## config.mk

```make
export PLATFORM = asap7
export DESIGN_NAME = game_sequencer
export DESIGN_NICKNAME = d
export VERILOG_FILES = /design/src/rtl/game_sequencer.sv
export SDC_FILE = /design/constraint.sdc
export NUM_CORES = 1
export LEC_CHECK = 0
export ABC_AREA = 1
export BUFFER_PORTS_ARGS = -buffer_cell BUFx2_ASAP7_75t_R
export CAP_MARGIN = 5
export CORE_MARGIN = 2.5
export CORE_UTILIZATION = 53
export CORNER = BC
export DETAILED_ROUTE_END_ITERATION = 10
export HOLD_SLACK_MARGIN = 5.0
export PLACE_DENSITY_LB_ADDON = 0.1
export REMOVE_ABC_BUFFERS = 1
export SYNTH_ARGS = -nofsm -noshare
export SYNTH_HDL_FRONTEND = slang
export SYNTH_SLANG_ARGS = --single-unit
export TNS_END_PERCENT = 10
```

## constraint.sdc

```tcl
# times in ps, capacitances in fF
create_clock -name board_clk -period 200 [get_ports board_clk]
set_input_delay 30 -clock board_clk [delete_from_list [all_inputs] [get_ports board_clk]]
set_output_delay 30 -clock board_clk [all_outputs]
set_load 1 [all_outputs]
```

## src/rtl/game_sequencer.sv

```systemverilog
// game_sequencer
//   Turn and scoring controller for the two-player obstacle game. Owns the
//   game state machine and both scores, gates the obstacle-shift and
//   player-move datapath, and reports status.
//
// Ports
//   board_clk      in   system clock, rising edge
//   reset          in   asynchronous, active-high; clears every register
//   start          in   raw switch level, asynchronous to board_clk
//   tick           in   single-cycle game-rate strobe
//   hit            in   player overlaps an obstacle (synchronous level)
//   player_row     in   current player row index
//   state          out  00 idle, 01 player 1, 10 player 2, 11 done
//   p1_score       out  player 1 score, 0..WIN_SCORE
//   p2_score       out  player 2 score, 0..WIN_SCORE
//   winner         out  01 player 1 won, 10 player 2 won, else 00
//   obstacle_load  out  one-cycle pulse: reload obstacle pattern
//   player_reset   out  one-cycle pulse: return player to start cell
//   obstacle_step  out  one-cycle pulse: shift obstacle rows
//   player_en      out  button moves accepted (PLAY only)
//
// Every output is a flop; next values are computed in the FSM's
// combinational process and captured on the same edge as the state.
module game_sequencer #(
    parameter int WIN_SCORE    = 10,
    parameter int GOAL_ROW     = 1,
    parameter int TURN_TICKS   = 60,
    parameter int FREEZE_TICKS = 4
) (
    input  logic       board_clk,
    input  logic       reset,
    input  logic       start,
    input  logic       tick,
    input  logic       hit,
    input  logic [3:0] player_row,
    output logic [1:0] state,
    output logic [3:0] p1_score,
    output logic [3:0] p2_score,
    output logic [1:0] winner,
    output logic       obstacle_load,
    output logic       player_reset,
    output logic       obstacle_step,
    output logic       player_en
);

    typedef enum logic [1:0] {IDLE, PLAY, FREEZE, DONE} fsm_t;

    fsm_t       fsm_q, fsm_d;
    logic       turn_q, turn_d;
    logic [7:0] turn_cnt_q, turn_cnt_d;
    logic [3:0] freeze_cnt_q, freeze_cnt_d;
    logic [3:0] p1_d, p2_d;
    logic [1:0] winner_d, state_d;
    logic       load_d, preset_d, step_d;

    logic       start_s1, start_s2, start_dly;
    logic       start_rise, start_low, goal;
    logic [3:0] cur_score, cur_inc;

    assign start_rise = start_s2 & ~start_dly;
    assign start_low  = ~start_s2;
    assign goal       = (player_row == 4'(GOAL_ROW));
    assign cur_score  = turn_q ? p2_score : p1_score;
    // Saturating increment so a score can never pass WIN_SCORE.
    assign cur_inc    = (cur_score == 4'(WIN_SCORE)) ? cur_score : cur_score + 4'd1;

    always_ff @(posedge board_clk or posedge reset) begin
        if (reset) begin
            start_s1      <= 1'b0;
            start_s2      <= 1'b0;
            start_dly     <= 1'b0;
            fsm_q         <= IDLE;
            turn_q        <= 1'b0;
            turn_cnt_q    <= '0;
            freeze_cnt_q  <= '0;
            p1_score      <= '0;
            p2_score      <= '0;
            winner        <= '0;
            state         <= '0;
            obstacle_load <= 1'b0;
            player_reset  <= 1'b0;
            obstacle_step <= 1'b0;
            player_en     <= 1'b0;
        end else begin
            start_s1      <= start;
            start_s2      <= start_s1;
            start_dly     <= start_s2;
            fsm_q         <= fsm_d;
            turn_q        <= turn_d;
            turn_cnt_q    <= turn_cnt_d;
            freeze_cnt_q  <= freeze_cnt_d;
            p1_score      <= p1_d;
            p2_score      <= p2_d;
            winner        <= winner_d;
            state         <= state_d;
            obstacle_load <= load_d;
            player_reset  <= preset_d;
            obstacle_step <= step_d;
            player_en     <= (fsm_d == PLAY);
        end
    end

    always_comb begin
        fsm_d        = fsm_q;
        turn_d       = turn_q;
        turn_cnt_d   = turn_cnt_q;
        freeze_cnt_d = freeze_cnt_q;
        p1_d         = p1_score;
        p2_d         = p2_score;
        winner_d     = winner;
        load_d       = 1'b0;
        preset_d     = 1'b0;
        step_d       = 1'b0;

        case (fsm_q)
            IDLE, DONE: begin
                if (start_rise) begin
                    fsm_d        = PLAY;
                    turn_d       = 1'b0;
                    turn_cnt_d   = '0;
                    freeze_cnt_d = '0;
                    p1_d         = '0;
                    p2_d         = '0;
                    winner_d     = '0;
                    load_d       = 1'b1;
                    preset_d     = 1'b1;
                end else if (fsm_q == DONE && start_low) begin
                    fsm_d = IDLE;
                end
            end
            PLAY: begin
                // Dropping start outranks every in-play event.
                if (start_low) begin
                    fsm_d = IDLE;
                end else if (hit) begin
                    fsm_d    = FREEZE;
                    preset_d = 1'b1;
                end else if (goal) begin
                    if (turn_q) p2_d = cur_inc;
                    else        p1_d = cur_inc;
                    if (cur_inc == 4'(WIN_SCORE)) begin
                        fsm_d    = DONE;
                        winner_d = turn_q ? 2'b10 : 2'b01;
                    end else begin
                        fsm_d    = FREEZE;
                        preset_d = 1'b1;
                    end
                end else if (tick) begin
                    if (turn_cnt_q == 8'(TURN_TICKS - 1)) begin
                        fsm_d    = FREEZE;
                        preset_d = 1'b1;
                    end else begin
                        turn_cnt_d = turn_cnt_q + 8'd1;
                        step_d     = 1'b1;
                    end
                end
            end
            FREEZE: begin
                // hit and goal are deliberately ignored here, which absorbs a
                // hit that lingers past the player_reset pulse.
                if (start_low) begin
                    fsm_d = IDLE;
                end else if (tick) begin
                    if (freeze_cnt_q == 4'(FREEZE_TICKS - 1)) begin
                        fsm_d        = PLAY;
                        turn_d       = ~turn_q;
                        turn_cnt_d   = '0;
                        freeze_cnt_d = '0;
                    end else begin
                        freeze_cnt_d = freeze_cnt_q + 4'd1;
                    end
                end
            end
            default: fsm_d = IDLE;
        endcase

        case (fsm_d)
            IDLE:    state_d = 2'b00;
            DONE:    state_d = 2'b11;
            default: state_d = turn_d ? 2'b10 : 2'b01;
        endcase
    end

endmodule

```

Word level (Yosys, flattened, before mapping)
Index checks and enable logic that the tools add are counted.
- reduce and logical (&&, ||, !) cells: 11
- shift operators: 0
- equal/unequal tests: 23
- bitwise operators: 4
- order comparisons: 0
- multiplexer cells: 68
- multipliers: 0
- divide/modulo/power cells: 0
- add/subtract/negate cells: 3
- operators with widths (kind ; count):
    $mux W8 ; 9
    $mux W4 ; 14
    $mux W2 ; 17
    $ne A2 B2 Y1 const B ; 13
    $pmux W4 S2 ; 3
    $pmux W8 S3 ; 1
    $mux W1 ; 19
    $reduce_and A6 Y1 ; 3
    $reduce_and A9 Y1 ; 1
    $add A4 B1 Y4 const B ; 2
    $add A8 B1 Y8 const B ; 1
    $eq A4 B4 Y1 const B ; 2
    $eq A8 B6 Y1 const B ; 1
    $pmux W2 S2 ; 2
    $eq A2 B2 Y1 const B ; 3
    $pmux W2 S3 ; 1
    $eq A2 B1 Y1 const B ; 2
    $eq A4 B1 Y1 const B ; 1
    $eq A4 B2 Y1 const B ; 1
    $logic_not A2 Y1 ; 2
    $pmux W1 S2 ; 2
    $reduce_and A4 Y1 ; 1
    $reduce_bool A2 Y1 ; 2
    $not A1 Y1 ; 3
    other kinds (3) ; 3
- latch bits: 0
- output and inout port bits: 16
- RAM bits: 0
- input bits: 9
- memories: 0
- bits in read-only memories: 0
- logic and storage cells: 124
- register bits after elaboration: 34

Depth between registers and ports, before layout
Gate-level depths: netlist of the first run.
- word-level depth: 11
- depth in mapped cells: 12
- gate-level depth less buffers: 12

Worst setup path after synthesis of the first run
OpenSTA, ideal clock, no wires.
- kind: flip-flop to flip-flop
- start point: reg fsm_q[0]
- end point: reg turn_cnt_q[7]
- slack: -16.0 ps
- cell stages (with the launch flop): 13
- arrival time: 200.8 ps
- path through: DFFASRHQNx1 INVx2 NOR2x2 NOR2x2 INVx3 NOR2x1 AO21x2 INVx3 NAND2x2 NOR2x2 INVx5 NAND2x1 OAI21x1
- longest elaborated chain between the ends: 4
- elaborated cells on any way between the ends: 16
- ends and longest elaborated chain (element ; RTL line ; source):
    from (decl) ; 48 ; fsm_t fsm_q, fsm_d;
    from (signal assigned) ; 88 ; fsm_q <= fsm_d;
    $eq A2 B2 Y1 or $logic_not A2 Y1 (tied branches) ; 115 ; case (fsm_q)
    $reduce_or A2 Y1 ; 115 ;
    $ne A2 B2 Y1 (no line) ; - ;
    $reduce_and A9 Y1 (no line) ; - ;
    to (signal assigned) ; 90 ; turn_cnt_q <= turn_cnt_d;
    to (decl) ; 50 ; logic [7:0] turn_cnt_q, turn_cnt_d;
Several ways; a longest one is shown, not always the timed one.
A chain may end at the register's enable or synchronous reset.

Worst setup path after layout of the first run
- start point: reg fsm_q[1]
- end point: reg turn_cnt_q[3]
Same word-level chain as after synthesis.

==> flow_summary.html, run 1 <==
<table>
<tr><th>Metric</th><th>Value</th></tr>
<tr><th colspan="2">Timing</th></tr>
<tr><td>Slew Limit Headroom</td><td>71.9%</td></tr>
<tr><td>Setup repair after global routing missed its margin</td><td>yes</td></tr>
<tr><td>Worst-margin pin slew</td><td>90.0 ps</td></tr>
<tr><td>Worst setup margin</td><td>-11.7 ps</td></tr>
<tr><td>Maximum clock frequency</td><td>4.72 GHz</td></tr>
<tr><td>Shortest clock period the worst path allows after layout</td><td>212 ps</td></tr>
<tr><td>Number of failing setup endpoints in the final timing report</td><td>13</td></tr>
<tr><td>Hold Vio Cnt, Final</td><td>0</td></tr>
<tr><td>Clk_skew</td><td>3.82 ps</td></tr>
<tr><td>Period utilization</td><td>106%</td></tr>
<tr><td>Number of max-slew violations in the final report</td><td>0</td></tr>
<tr><th colspan="2">Clocking</th></tr>
<tr><td>Sink Count</td><td>34</td></tr>
<tr><td>Maximum buffer depth of the clock tree</td><td>2</td></tr>
<tr><td>CTS clk-pin slew, worst paths</td><td>23 ps</td></tr>
<tr><td>Count of H-tree levels built during CTS</td><td>2</td></tr>
<tr><td>CTS tree</td><td>built</td></tr>
<tr><td>Worst-Skew Late Latency</td><td>38 ps</td></tr>
<tr><td>Buffer type at the clock tree root</td><td>BUFx2_ASAP7_75t_R</td></tr>
<tr><td>Number of buffers added by the clock tree synthesis step</td><td>5</td></tr>
<tr><th colspan="2">Global route</th></tr>
<tr><td>Pin count of the biggest net entering global routing</td><td>22</td></tr>
<tr><td>Wire length of the first global-routing pass</td><td>977 µm</td></tr>
<tr><td>GRT Util Overall</td><td>4.46%</td></tr>
<tr><td>Congestion Overflow GR</td><td>0</td></tr>
<tr><td>Vias in the first global route</td><td>about 2,100</td></tr>
<tr><th colspan="2">Cells and area</th></tr>
<tr><td>Filler cells</td><td>321</td></tr>
<tr><td>Final Non-Filler Cells</td><td>just over 400</td></tr>
<tr><td>Net count, final</td><td>about 360</td></tr>
<tr><td>Core utilization of the finished layout</td><td>between 70% and 80%</td></tr>
<tr><td>Antenna diodes</td><td>0</td></tr>
<tr><td>Area growth syn-to-layout</td><td>28.4%</td></tr>
<tr><td>Fraction of layout instances using a drive strength above 1</td><td>about a third</td></tr>
<tr><th colspan="2">Worst setup path</th></tr>
<tr><td>Critical Path End Type</td><td>flop</td></tr>
<tr><td>Cell chain of the critical path</td><td>BUFx3, NOR2x2, NOR2x2, INVx3, NOR2x2, AO21x2, INVx3, NAND2x2, NOR2x2, BUFx6f, NAND2x1, OAI21x1</td></tr>
<tr><td>Startpoint class of the critical path</td><td>flop</td></tr>
<tr><td>CP required</td><td>between 200 and 250 ps</td></tr>
<tr><td>Max FO, Critical Path</td><td>6</td></tr>
<tr><td>Slowest-stage cell, CP</td><td>DFFASRHQNx1_ASAP7_75t_R</td></tr>
<tr><td>Critical path arrival</td><td>roughly 240 ps</td></tr>
<tr><td>Crit-path max cell delay</td><td>51 ps</td></tr>
<tr><td>Classification of the worst setup path</td><td>reg2reg</td></tr>
<tr><td>Most common cell on crit path</td><td>NOR2x2_ASAP7_75t_R</td></tr>
<tr><th colspan="2">Detailed routing</th></tr>
<tr><td>Total Routed Length</td><td>577 µm</td></tr>
<tr><td>Number of design-rule violations left by the first detailed-router iteration</td><td>24</td></tr>
<tr><td>Vias per cell</td><td>between 5 and 6</td></tr>
<tr><td>Sum of M4 wire segment lengths after detailed routing</td><td>62 µm</td></tr>
<tr><td>DRC viols</td><td>0</td></tr>
<tr><td>Count of antenna-violating nets left after detailed routing</td><td>0</td></tr>
<tr><td>Number of iterations in the first detailed-routing pass</td><td>3</td></tr>
<tr><td>Vias</td><td>2,289</td></tr>
<tr><td>Detailed-routed wire length on M3</td><td>277 µm</td></tr>
<tr><td>Wirelength per Cell</td><td>about 1.4 µm</td></tr>
<tr><td>Total routed wire length on the M2 layer</td><td>~230 µm</td></tr>
<tr><th colspan="2">Power and ir drop</th></tr>
<tr><td>Largest vdd supply drop</td><td>~7.7 mV</td></tr>
<tr><td>Leakage power of the design</td><td>between 0.02 and 0.025 µW</td></tr>
<tr><td>Power per cell area</td><td>31,700 nW/µm²</td></tr>
<tr><th colspan="2">Yosys</th></tr>
<tr><td>Count of state elements after synthesis</td><td>34</td></tr>
<tr><td>Part of the Yosys area used for sequential elements</td><td>40.5%</td></tr>
<tr><td>Dominant combinational cell family by area after synthesis</td><td>simple AND/OR/NAND/NOR gates</td></tr>
<tr><td>Main synth FF type</td><td>DFFASRHQNx1_ASAP7_75t_R</td></tr>
<tr><td>FFs w/ async S/R, synth</td><td>100%</td></tr>
<tr><td>Compound-gate portion of the synthesized area</td><td>18.9%</td></tr>
<tr><td>Mean Syn Cell Area</td><td>approximately 0.13 µm²</td></tr>
<tr><td>Post-synthesis cell count</td><td>253</td></tr>
<tr><td>Adder-cell share of the synthesized area</td><td>0%</td></tr>
<tr><td>Unique cell type count in the Yosys netlist</td><td>28</td></tr>
<tr><td>Post-synthesis share of cell area spent on xor and xnor gates</td><td>2.57%</td></tr>
<tr><td>Basic-gate share of the synthesized area counting and, or, nand and nor cells</td><td>a little under a third</td></tr>
<tr><td>Total standard cell area after synthesis</td><td>31.8 µm²</td></tr>
<tr><td>Yosys warns</td><td>1</td></tr>
<tr><th colspan="2">Worst hold path</th></tr>
<tr><td>Hold WC Path Type</td><td>in2async</td></tr>
<tr><th colspan="2">Floorplan</th></tr>
<tr><td>Initial cell density of the core</td><td>a little under three fifths</td></tr>
<tr><td>Die ar.</td><td>roughly 160 µm²</td></tr>
<tr><td>Floorplan row count</td><td>27</td></tr>
<tr><td>IO Count</td><td>25</td></tr>
<tr><td>Area of the placeable core</td><td>55.9 µm²</td></tr>
<tr><td>Overall die height</td><td>12.7 µm</td></tr>
<tr><td>Die width</td><td>12.7 µm</td></tr>
<tr><th colspan="2">Placed design</th></tr>
<tr><td>Final estimated routing congestion in global placement</td><td>0.538</td></tr>
<tr><td>Cells after DPL</td><td>389</td></tr>
<tr><td>Detailed Place HPWL</td><td>469 µm</td></tr>
<tr><td>Number of port buffers</td><td>24</td></tr>
<tr><th colspan="2">Status</th></tr>
<tr><td>Run status</td><td>finished, violations left</td></tr>
<tr><td>Violations in the final reports</td><td>setup timing</td></tr>
<tr><th colspan="2">Run</th></tr>
<tr><td>Count of maximum capacitance violations</td><td>0</td></tr>
</table>
[cell usage after synthesis (all sizes together), types with 2 or more instances]
cell,instances,share of area (%)
AOI21,8,2.9
OAI21,15,5.5
INV,50,7.5
BUF,2,0.46
OA211,2,0.73
AND3,12,3.3
XOR2,4,2.1
NOR2,30,9.2
OA21,9,2.9
NAND2,47,13
AND2,11,3.0
DFFASRHQN,34,40
AO21,21,5.8
[worst paths after layout]
path	startpoint	end	slack (ps)	cells past startpoint
max	fsm_q[1]	turn_cnt_q[3]	-12	12
max in group asynchronous	reset	fsm_q[1]	137	3
min reg2reg	start_s1	start_s2	32	1
min in group board_clk	start	start_s1	12	3
max reg2reg	fsm_q[1]	turn_cnt_q[3]	-12	12
min	reset	turn_cnt_q[4]	8	2
[metal layers]
layer / up-vias / track usage (%) / share of wire (%)
M1: 941 / - / -
M2: 1233 / 10.0 / 40
M3: 102 / 8.85 / 48
M4: 13 / 1.86 / 11
M5: 0 / 0.912 / 1.6
M6: 0 / 0 / 0
M7: - / 0 / 0
[through the flow]
stage	setup TNS, ps	power (µW)	hold WS, ps	worst slack (ps)	area, µm²
detailed placement	-39.2	1060	31.2	-6.63	38.9
finish	-88.9	1290	8.49	-11.7	40.9
global placement	-6.62	1050	31.2	-2.20	38.9
floorplan	-670	853	20.0	-42.2	33.1
CTS	-77.8	1290	7.88	-10.7	40.6
global route	-215	1350	7.64	-18.6	40.9
[what timing repair did]
item,CTS,global route
endpoints found under the setup margin,13,20
setup buffers,4,1
pin swaps,3,4
endpoints found under the hold margin,1,0
resized for setup,8,4
hold buffers,2,0
[critical path, delay by kind of cell, from the launching register on]
family,cells,cell delay [ps]
compound gates,2,27
flops,1,51
simple gates,6,63
buf+inv,4,54
[sequential cells by signal (all words and copies together) (netlist names)]
register and count:
freeze_cnt_q 4, fsm_q 2, obstacle_load 1, obstacle_step 1, p1_score 4, p2_score 4, player_en 1, player_reset 1
start_dly 1, start_s1 1, start_s2 1, state 2, turn_cnt_q 8, turn_q 1, winner 2
[layout by cell type, fill, tap and decap left out, types with 2 or more instances in the layout]
cell type | synthesis | layout
AND2x2_ASAP7_75t_R | 11 | 10
AND3x1_ASAP7_75t_R | 12 | 11
AO21x1_ASAP7_75t_R | 20 | 18
AO21x2_ASAP7_75t_R | 1 | 3
AOI21x1_ASAP7_75t_R | 8 | 8
BUFx2_ASAP7_75t_R | 2 | 32
BUFx3_ASAP7_75t_R | 0 | 29
BUFx6f_ASAP7_75t_R | 0 | 3
DFFASRHQNx1_ASAP7_75t_R | 34 | 34
INVx1_ASAP7_75t_R | 43 | 43
INVx2_ASAP7_75t_R | 3 | 3
INVx3_ASAP7_75t_R | 3 | 3
NAND2x1_ASAP7_75t_R | 46 | 41
NAND2x2_ASAP7_75t_R | 1 | 6
NOR2x1_ASAP7_75t_R | 25 | 24
NOR2x2_ASAP7_75t_R | 5 | 6
OA211x2_ASAP7_75t_R | 2 | 2
OA21x2_ASAP7_75t_R | 9 | 9
OAI21x1_ASAP7_75t_R | 15 | 15
TIEHIx1_ASAP7_75t_R | 1 | 34
XOR2x2_ASAP7_75t_R | 3 | 3
[cells by family (layout without fill, tap and decap cells)]
group | Yosys count | count (layout)
simple gates | 104 | 104
compound gates | 57 | 57
buf+inv | 52 | 116
flops | 34 | 34
xor+xnor | 5 | 5
other cells | 1 | 34
[report_power, final]
part / switching (µW) / internal [µW]
Sequential: 44.3 / 279
Clock: 86.5 / 96.0
Combinational: 435 / 353
[layout make-up]
class,instances,area (µm²),share of cell area (%)
inverter,50,2.38,5.82
clock buffer,8,0.846,2.07
tap,54,1.57,3.85
tie,34,1.49,3.64
multi-input combinational,166,16.8,41.2
timing repair buffer,58,4.87,11.9
sequential,34,12.9,31.5
Note: power is estimated with default switching activity, not from simulation.
==> run 2: changes to the inputs <==
--- a/config.mk
+++ b/config.mk
@@ -8,12 +8,13 @@
 export ABC_AREA = 1
 export BUFFER_PORTS_ARGS = -buffer_cell BUFx2_ASAP7_75t_R
 export CAP_MARGIN = 5
-export CORE_MARGIN = 2.5
-export CORE_UTILIZATION = 53
+export CORE_MARGIN = 1.5
+export CORE_UTILIZATION = 55
 export CORNER = BC
 export DETAILED_ROUTE_END_ITERATION = 10
 export HOLD_SLACK_MARGIN = 5.0
 export PLACE_DENSITY_LB_ADDON = 0.1
+export RECOVER_POWER = 25
 export REMOVE_ABC_BUFFERS = 1
 export SYNTH_ARGS = -nofsm -noshare
 export SYNTH_HDL_FRONTEND = slang
==> constraint.sdc (replaced) <==
# times in ps, capacitances in fF
create_clock -name board_clk -period 241 [get_ports board_clk]
set_input_delay 36.15 -clock board_clk [delete_from_list [all_inputs] [get_ports board_clk]]
set_output_delay 36.15 -clock board_clk [all_outputs]
set_load 1 [all_outputs]
==> flow_summary.html, run 2 (synthesis results as in run 1) <==
<table>
<tr><th>Metric</th><th>Value</th></tr>
<tr><th colspan="2">Power and ir drop</th></tr>
<tr><td>Internal power summed over all cells</td><td>518 µW (-29%)</td></tr>
<tr><td>Switching power of the nets</td><td>429 µW (-24%)</td></tr>
<tr><td>Power per cell area</td><td>24,900 nW/µm² (-21%)</td></tr>
<tr><td>Clock network fraction of total power</td><td>16.2% (+2.1 points)</td></tr>
<tr><td>Relative contribution of sequential cells to total power</td><td>29.3% (+4.3 points)</td></tr>
<tr><td>Largest vdd supply drop</td><td>6.11 mV (-21%)</td></tr>
<tr><td>Proportion of total power due to net switching</td><td>45.3% (+1.6 points)</td></tr>
<tr><td>Combinational share of power</td><td>54.5% (-6.4 points)</td></tr>
<tr><td>Leakage power of the design</td><td>0.0190 µW (-14%)</td></tr>
<tr><th colspan="2">Run</th></tr>
<tr><td>Count of maximum capacitance violations</td><td>0 (unchanged)</td></tr>
<tr><th colspan="2">Timing</th></tr>
<tr><td>Worst-margin pin slew</td><td>106 ps (+15.6 ps)</td></tr>
<tr><td>Number of failing setup endpoints in the final timing report</td><td>0 (-13)</td></tr>
<tr><td>Period utilization</td><td>95.5% (-10 points)</td></tr>
<tr><td>Shortest clock period the worst path allows after layout</td><td>230 ps (+18.4 ps)</td></tr>
<tr><td>Hold Vio Cnt, Final</td><td>0 (unchanged)</td></tr>
<tr><td>Maximum clock frequency</td><td>4.35 GHz (-8.0%)</td></tr>
<tr><td>Setup repair after global routing missed its margin</td><td>no</td></tr>
<tr><td>Clk_skew</td><td>3.50 ps (-0.324 ps)</td></tr>
<tr><td>Slew Limit Headroom</td><td>67.0% (-4.9 points)</td></tr>
<tr><td>Number of max-slew violations in the final report</td><td>0 (unchanged)</td></tr>
<tr><th colspan="2">Placed design</th></tr>
<tr><td>Number of port buffers</td><td>24 (unchanged)</td></tr>
<tr><td>Cells after DPL</td><td>368 (-5.4%)</td></tr>
<tr><td>Placed Area</td><td>37.0 µm² (-4.9%)</td></tr>
<tr><td>Detailed Place HPWL</td><td>417 µm (-11%)</td></tr>
<tr><td>Final estimated routing congestion in global placement</td><td>0.531 (-1.2%)</td></tr>
<tr><th colspan="2">Cells and area</th></tr>
<tr><td>Most frequent standard cell in the layout excluding fill and tap cells</td><td>NAND2x1_ASAP7_75t_R</td></tr>
<tr><td>Area growth syn-to-layout</td><td>19.4%</td></tr>
<tr><td>Final Non-Filler Cells</td><td>378 (-6.4%)</td></tr>
<tr><td>Area of the multi-input gates</td><td>16.4 µm² (-2.7%)</td></tr>
<tr><td>Antenna diodes</td><td>0 (unchanged)</td></tr>
<tr><td>Largest register FFs</td><td>8 (unchanged)</td></tr>
<tr><td>Most frequent cells in the layout</td><td>46 x NAND2x1_ASAP7_75t_R, 43 x INVx1_ASAP7_75t_R, 34 x DFFASRHQNx1_ASAP7_75t_R, 34 x TIEHIx1_ASAP7_75t_R, 32 x BUFx2_ASAP7_75t_R</td></tr>
<tr><td>Net count, final</td><td>332 (-7.3%)</td></tr>
<tr><td>Post-route cell area</td><td>38.0 µm² (-7.0%)</td></tr>
<tr><td>Fraction of layout instances using a drive strength above 1</td><td>25.0% (-8.1 points)</td></tr>
<tr><td>Register bank with the most flops</td><td>turn_cnt_q</td></tr>
<tr><td>Total area of sequential cells</td><td>12.9 µm² (unchanged)</td></tr>
<tr><td>Filler cells</td><td>328 (+2.2%)</td></tr>
<tr><td>Core utilization of the finished layout</td><td>68.9% (-4.2 points)</td></tr>
<tr><th colspan="2">Detailed routing</th></tr>
<tr><td>Number of design-rule violations left by the first detailed-router iteration</td><td>39 (+63%)</td></tr>
<tr><td>Wirelength per Cell</td><td>1.37 µm (-4.4%)</td></tr>
<tr><td>DRC viols</td><td>0 (unchanged)</td></tr>
<tr><td>Total Routed Length</td><td>516 µm (-11%)</td></tr>
<tr><td>Number of iterations in the first detailed-routing pass</td><td>2 (-1)</td></tr>
<tr><td>Vias per cell</td><td>5.79 (+2.2%)</td></tr>
<tr><td>Count of antenna-violating nets left after detailed routing</td><td>0 (unchanged)</td></tr>
<tr><td>Vias</td><td>2,189 (-4.4%)</td></tr>
<tr><th colspan="2">Clocking</th></tr>
<tr><td>Sink Count</td><td>34 (unchanged)</td></tr>
<tr><td>Count of H-tree levels built during CTS</td><td>2 (unchanged)</td></tr>
<tr><td>CTS clk-pin slew, worst paths</td><td>23 ps (about the same)</td></tr>
<tr><td>Number of buffers added by the clock tree synthesis step</td><td>5 (unchanged)</td></tr>
<tr><td>CTS tree</td><td>built</td></tr>
<tr><td>Quantity of gates resized following cts</td><td>0 (-8)</td></tr>
<tr><td>Worst-Skew Late Latency</td><td>38 ps (about the same)</td></tr>
<tr><td>Buffer type at the clock tree root</td><td>BUFx2_ASAP7_75t_R</td></tr>
<tr><td>Maximum buffer depth of the clock tree</td><td>2 (unchanged)</td></tr>
<tr><th colspan="2">Worst setup path</th></tr>
<tr><td>Classification of the worst setup path</td><td>reg2reg</td></tr>
<tr><td>CP required</td><td>265 ps (+40 ps)</td></tr>
<tr><td>Number of cell instances on the worst register-to-register path</td><td>12 (unchanged)</td></tr>
<tr><td>Max FO, Critical Path</td><td>9 (+3)</td></tr>
<tr><td>Critical path arrival</td><td>254 ps (+18 ps)</td></tr>
<tr><td>Cell chain of the critical path</td><td>INVx3, NOR2x2, NOR2x2, INVx3, NOR2x1, AO21x2, INVx3, NAND2x2, NOR2x2, INVx5, NAND2x1, OAI21x1</td></tr>
<tr><td>Dominant delay contributor by cell family on the critical path</td><td>simple AND/OR/NAND/NOR gates</td></tr>
<tr><td>Reg2reg end</td><td>turn_cnt_q[5]</td></tr>
<tr><td>Slowest-stage cell, CP</td><td>DFFASRHQNx1_ASAP7_75t_R</td></tr>
<tr><td>Worst R2R Setup Slack</td><td>11 ps (+23 ps)</td></tr>
<tr><td>Critical Path End Type</td><td>flop</td></tr>
<tr><td>Crit-path max cell delay</td><td>63 ps (+11 ps)</td></tr>
<tr><td>Crit path buf inv count</td><td>4 (unchanged)</td></tr>
<tr><td>Startpoint of the most critical register-to-register path</td><td>fsm_q[1]</td></tr>
<tr><td>Startpoint class of the critical path</td><td>flop</td></tr>
<tr><th colspan="2">Worst hold path</th></tr>
<tr><td>Worst hold start</td><td>start</td></tr>
<tr><td>Hold Path Sink</td><td>start_s1</td></tr>
<tr><td>Hold WC Path Type</td><td>in2reg</td></tr>
<tr><td>Worst Hold Path Cells</td><td>3</td></tr>
<tr><th colspan="2">Floorplan</th></tr>
<tr><td>IO Count</td><td>25 (unchanged)</td></tr>
<tr><td>Die ar.</td><td>113 µm² (-31%)</td></tr>
<tr><td>Floorplan row count</td><td>27 (unchanged)</td></tr>
<tr><td>Die width</td><td>10.6 µm (-17%)</td></tr>
<tr><td>Area of the placeable core</td><td>55.1 µm² (-1.4%)</td></tr>
<tr><td>Overall die height</td><td>10.6 µm (-17%)</td></tr>
<tr><td>Initial cell density of the core</td><td>57.8% (+0.81 points)</td></tr>
<tr><th colspan="2">Global route</th></tr>
<tr><td>Congestion Overflow GR</td><td>0 (unchanged)</td></tr>
<tr><td>GRT Util Overall</td><td>6.10% (+1.6 points)</td></tr>
<tr><td>Wire length of the first global-routing pass</td><td>892 µm (-8.7%)</td></tr>
<tr><td>Vias in the first global route</td><td>2,000 (-6.5%)</td></tr>
<tr><td>Pin count of the biggest net entering global routing</td><td>35 (+59%)</td></tr>
<tr><th colspan="2">Status</th></tr>
<tr><td>Run status</td><td>finished, final reports clean</td></tr>
</table>
==> run 2: cell types whose count changed in the layout (fill, tap and decap cells not counted), moves of 2 or more <==
cell	delta
BUFx6f_ASAP7_75t_R	-3
BUFx8_ASAP7_75t_R	+2
BUFx3_ASAP7_75t_R	-24
NAND2x2_ASAP7_75t_R	-5
AO21x2_ASAP7_75t_R	-2
AO21x1_ASAP7_75t_R	+2
NAND2x1_ASAP7_75t_R	+5
==> run 2: area by class of cell <==
| cell class | count | share of cell area [%] |
|---|---|---|
| multi-input combinational | 166 | 43.1 |
| sequential | 34 | 33.9 |
| timing repair buffer | 32 | 6.33 |
| inverter | 50 | 6.25 |
| tap | 54 | 4.14 |
| tie | 34 | 3.91 |
| clock buffer | 8 | 2.34 |
==> run 2: what timing repair did <==
| action | 4_1_cts | 5_1_grt |
|---|---|---|
| setup buffers | 0 | 0 |
| hold endpoints to repair | 1 | 1 |
| hold buffers | 1 | 1 |
| setup endpoints to repair | 0 | 0 |
==> run 2: how the worst max path moves through the flow <==
stage | from | endpoint | cells after the start
after floorplan | turn_q | p2_score[3] | 9
after global placement | fsm_q[1] | turn_cnt_q[4] | 12
after detailed placement | fsm_q[1] | turn_cnt_q[5] | 12
after CTS | fsm_q[1] | turn_cnt_q[5] | 12
after global routing | fsm_q[1] | turn_cnt_q[7] | 12
final | fsm_q[1] | turn_cnt_q[5] | 12
==> run 2: per-stage QoR <==
stage	setup TNS (ps)	power (µW)	setup slack, ps	hold WS (ps)
after detailed placement	0	803	17.2	31.7
after global routing	0	988	5.09	17.0
after CTS	0	955	12.4	5.89
after floorplan	-1.19	708	-1.19	26.2
final	0	947	10.9	18.2
after global placement	0	800	21.0	31.1
==> run 2: power groups by stage <==
stage	sequential, µW	clock, µW	combinational (µW)
6_report	278	154	516
5_1_grt	282	163	543
4_1_cts	278	156	521
3_5_place_dp	283	0	520
3_3_place_gp	283	0	517
2_1_floorplan	279	0	428
==> run 2: per-layer routing <==
layer / up-vias / wire, µm / global-route usage, %
M6: 0 / 0 / 0
M1: 888 / - / -
M2: 1180 / 211 / 14.1
M7: - / 0 / 0
M3: 100 / 247 / 11.9
M4: 21 / 47 / 2.16
M5: 0 / 9 / 1.57
==> run 2: worst reg2reg max path, delay by kind of cell (launching register included) <==
kind                   cells  stage delay (ps)
AOI/OAI and AO/OA          2               22
and+or+nand+nor            6               82
DFF                        1               63
buffers and inverters      4               49
==> run 3: changes to the inputs <==
==> constraint.sdc (replaced) <==
# times in ps, capacitances in fF
create_clock -name board_clk -period 290 [get_ports board_clk]
set_input_delay 43.5 -clock board_clk [delete_from_list [all_inputs] [get_ports board_clk]]
set_output_delay 43.5 -clock board_clk [all_outputs]
set_load 1 [all_outputs]
==> flow_summary.html, run 3 (synthesis results as in run 1) <==
<table>
<tr><th>Metric</th><th>Value</th></tr>
<tr><th colspan="2">Status</th></tr>
<tr><td>Run status</td><td>finished, final reports clean</td></tr>
<tr><th colspan="2">Run</th></tr>
<tr><td>Count of maximum capacitance violations</td><td>0 (unchanged)</td></tr>
<tr><th colspan="2">Floorplan</th></tr>
<tr><td>Overall die height</td><td>10.6 µm (unchanged)</td></tr>
<tr><td>Die ar.</td><td>113 µm² (unchanged)</td></tr>
<tr><td>Area of the placeable core</td><td>55.1 µm² (unchanged)</td></tr>
<tr><td>Floorplan row count</td><td>27 (unchanged)</td></tr>
<tr><td>Die width</td><td>10.6 µm (unchanged)</td></tr>
<tr><td>IO Count</td><td>25 (unchanged)</td></tr>
<tr><td>Initial cell density of the core</td><td>57.8% (unchanged)</td></tr>
<tr><th colspan="2">Worst setup path</th></tr>
<tr><td>Critical Path End Type</td><td>flop</td></tr>
<tr><td>Max FO, Critical Path</td><td>18 (+9)</td></tr>
<tr><td>Classification of the worst setup path</td><td>reg2reg</td></tr>
<tr><td>Critical path arrival</td><td>289 ps (+35 ps)</td></tr>
<tr><td>Startpoint class of the critical path</td><td>flop</td></tr>
<tr><td>Number of cell instances on the worst register-to-register path</td><td>12 (unchanged)</td></tr>
<tr><td>CP required</td><td>325 ps (+60 ps)</td></tr>
<tr><th colspan="2">Power and ir drop</th></tr>
<tr><td>Leakage power of the design</td><td>0.0185 µW (-3.0%)</td></tr>
<tr><td>Power per cell area</td><td>20,000 nW/µm² (-20%)</td></tr>
<tr><td>Post-layout total power</td><td>746 µW (-21%)</td></tr>
<tr><td>Largest vdd supply drop</td><td>4.71 mV (-23%)</td></tr>
<tr><th colspan="2">Detailed routing</th></tr>
<tr><td>DRC viols</td><td>0 (unchanged)</td></tr>
<tr><td>Vias per cell</td><td>5.79 (about the same)</td></tr>
<tr><td>Sum of M4 wire segment lengths after detailed routing</td><td>46 µm (-2.1%)</td></tr>
<tr><td>Wirelength per Cell</td><td>1.38 µm (+1.1%)</td></tr>
<tr><td>Number of iterations in the first detailed-routing pass</td><td>3 (+1)</td></tr>
<tr><td>Count of antenna-violating nets left after detailed routing</td><td>0 (unchanged)</td></tr>
<tr><td>Total routed wire length on the M2 layer</td><td>212 µm (+0.47%)</td></tr>
<tr><td>Vias</td><td>2,158 (-1.4%)</td></tr>
<tr><td>Total Routed Length</td><td>515 µm (-0.19%)</td></tr>
<tr><td>Number of design-rule violations left by the first detailed-router iteration</td><td>53 (+36%)</td></tr>
<tr><td>Detailed-routed wire length on M3</td><td>244 µm (-1.2%)</td></tr>
<tr><th colspan="2">Timing</th></tr>
<tr><td>Number of max-slew violations in the final report</td><td>0 (unchanged)</td></tr>
<tr><td>Post-route worst hold slack</td><td>12.5 ps (-5.73 ps)</td></tr>
<tr><td>Slew Limit Headroom</td><td>68.1% (+1.1 points)</td></tr>
<tr><td>Worst-margin pin slew</td><td>102 ps (-3.43 ps)</td></tr>
<tr><td>Hold Vio Cnt, Final</td><td>0 (unchanged)</td></tr>
<tr><td>Maximum clock frequency</td><td>3.94 GHz (-9.4%)</td></tr>
<tr><td>Clk_skew</td><td>3.96 ps (+0.462 ps)</td></tr>
<tr><td>Setup total negative slack</td><td>0 ps (unchanged)</td></tr>
<tr><td>Period utilization</td><td>87.6% (-7.9 points)</td></tr>
<tr><td>Number of failing setup endpoints in the final timing report</td><td>0 (unchanged)</td></tr>
<tr><td>Setup repair after global routing missed its margin</td><td>no</td></tr>
<tr><td>Shortest clock period the worst path allows after layout</td><td>254 ps (+24.0 ps)</td></tr>
<tr><th colspan="2">Cells and area</th></tr>
<tr><td>Most frequent standard cell in the layout excluding fill and tap cells</td><td>NAND2x1_ASAP7_75t_R</td></tr>
<tr><td>Filler cells</td><td>339 (+3.4%)</td></tr>
<tr><td>Most frequent cells in the layout</td><td>46 x NAND2x1_ASAP7_75t_R, 43 x INVx1_ASAP7_75t_R, 34 x DFFASRHQNx1_ASAP7_75t_R, 34 x TIEHIx1_ASAP7_75t_R, 31 x BUFx2_ASAP7_75t_R</td></tr>
<tr><td>Area of the multi-input gates</td><td>16.4 µm² (unchanged)</td></tr>
<tr><td>Area growth syn-to-layout</td><td>17.2%</td></tr>
<tr><td>Net count, final</td><td>327 (-1.5%)</td></tr>
<tr><td>Largest register FFs</td><td>8 (unchanged)</td></tr>
<tr><td>Fraction of layout instances using a drive strength above 1</td><td>23.8% (-1.2 points)</td></tr>
<tr><td>Register bank with the most flops</td><td>turn_cnt_q</td></tr>
<tr><td>Final Non-Filler Cells</td><td>373 (-1.3%)</td></tr>
<tr><td>Antenna diodes</td><td>0 (unchanged)</td></tr>
<tr><td>Total area of sequential cells</td><td>12.9 µm² (unchanged)</td></tr>
<tr><th colspan="2">Worst hold path</th></tr>
<tr><td>Worst Hold Path Cells</td><td>2 (-1)</td></tr>
<tr><td>Hold WC Path Type</td><td>in2reg</td></tr>
<tr><th colspan="2">Clocking</th></tr>
<tr><td>Sink Count</td><td>34 (unchanged)</td></tr>
<tr><td>Number of buffers added by the clock tree synthesis step</td><td>5 (unchanged)</td></tr>
<tr><td>Count of H-tree levels built during CTS</td><td>2 (unchanged)</td></tr>
<tr><td>Quantity of gates resized following cts</td><td>0 (unchanged)</td></tr>
<tr><td>Worst-Skew Late Latency</td><td>39 ps (about the same)</td></tr>
<tr><td>Maximum buffer depth of the clock tree</td><td>2 (unchanged)</td></tr>
<tr><td>CTS clk-pin slew, worst paths</td><td>25 ps (+2 ps)</td></tr>
<tr><td>Total setup buffers inserted after CTS</td><td>0 (unchanged)</td></tr>
<tr><td>Buffer type at the clock tree root</td><td>BUFx2_ASAP7_75t_R</td></tr>
<tr><td>CTS tree</td><td>built</td></tr>
<tr><th colspan="2">Placed design</th></tr>
<tr><td>Final estimated routing congestion in global placement</td><td>0.529 (-0.45%)</td></tr>
<tr><td>Cells after DPL</td><td>364 (-1.1%)</td></tr>
<tr><td>Detailed Place HPWL</td><td>415 µm (-0.50%)</td></tr>
<tr><td>Number of port buffers</td><td>24 (unchanged)</td></tr>
<tr><th colspan="2">Global route</th></tr>
<tr><td>Vias in the first global route</td><td>2,061 (+3.1%)</td></tr>
<tr><td>Wire length of the first global-routing pass</td><td>912 µm (+2.2%)</td></tr>
<tr><td>Pin count of the biggest net entering global routing</td><td>19 (-46%)</td></tr>
<tr><td>GRT Util Overall</td><td>6.15% (+0.056 points)</td></tr>
<tr><td>Congestion Overflow GR</td><td>0 (unchanged)</td></tr>
</table>
-- run 3: cell types whose count changed in the layout (fill, tap and decap cells not counted) --
cell,previous run,this run
BUFx3_ASAP7_75t_R,5,1
BUFx8_ASAP7_75t_R,3,0
INVx3_ASAP7_75t_R,3,5
INVx5_ASAP7_75t_R,1,2
BUFx2_ASAP7_75t_R,32,31
-- run 3: layer usage --
layer	track usage [%]	vias to the layer above	share of wire, %
M1	-	878	-
M2	14.5	1175	41
M3	11.7	86	47
M4	2.20	19	8.9
M5	1.68	0	2.3
M6	0	0	0
M7	0	-	0
-- run 3: worst paths after layout --
check / endpoint / from / slack [ps]
setup / recovery: turn_cnt_q[6] / fsm_q[1] / 36
hold / removal: start_s1 / start / 12
setup reg to reg: turn_cnt_q[6] / fsm_q[1] / 36
hold reg to reg: start_s2 / start_s1 / 32
max in group asynchronous: fsm_q[0] / reset / 196
min in group asynchronous: p1_score[3] / reset / 22
-- run 3: report_power, final --
part / switching [µW] / total, µW / internal (µW)
Sequential: 39.0 / 231 / 192
Combinational: 259 / 418 / 159
Clock: 66.6 / 96.7 / 30.2
-- run 3: worst max-delay path: stages, from the launching register on --
cell and delay (ps):
DFFASRHQNx1_ASAP7_75t_R 63, INVx3_ASAP7_75t_R 13, NOR2x2_ASAP7_75t_R 29, NOR2x2_ASAP7_75t_R 22, INVx3_ASAP7_75t_R 10, NOR2x1_ASAP7_75t_R 10
AO21x2_ASAP7_75t_R 21, INVx3_ASAP7_75t_R 9, NAND2x2_ASAP7_75t_R 8, NOR2x2_ASAP7_75t_R 21, INVx5_ASAP7_75t_R 15, NAND2x1_ASAP7_75t_R 13
OAI21x1_ASAP7_75t_R 9
-- run 3: layout make-up --
class / count / area share, %
tap: 54 / 4.22
multi-input combinational: 166 / 43.9
tie: 34 / 3.99
timing repair buffer: 27 / 5.32
sequential: 34 / 34.6
clock buffer: 5 / 0.977
inverter: 50 / 6.37
clock inverter: 3 / 0.665
-- run 3: what timing repair did --
action,in CTS,in global routing
endpoints found under the hold margin,1,0
setup endpoints to repair,0,0
hold buffers,1,0
-- run 3: stage by stage --
step	instance area [µm²]	setup WS [ps]	util, %
global route	37.3	28.9	67.7
CTS	37.3	39.3	67.7
finish	37.3	35.9	67.7
floorplan	33.1	47.8	-
detailed placement	36.6	43.8	66.5
global placement	36.6	48.5	66.5
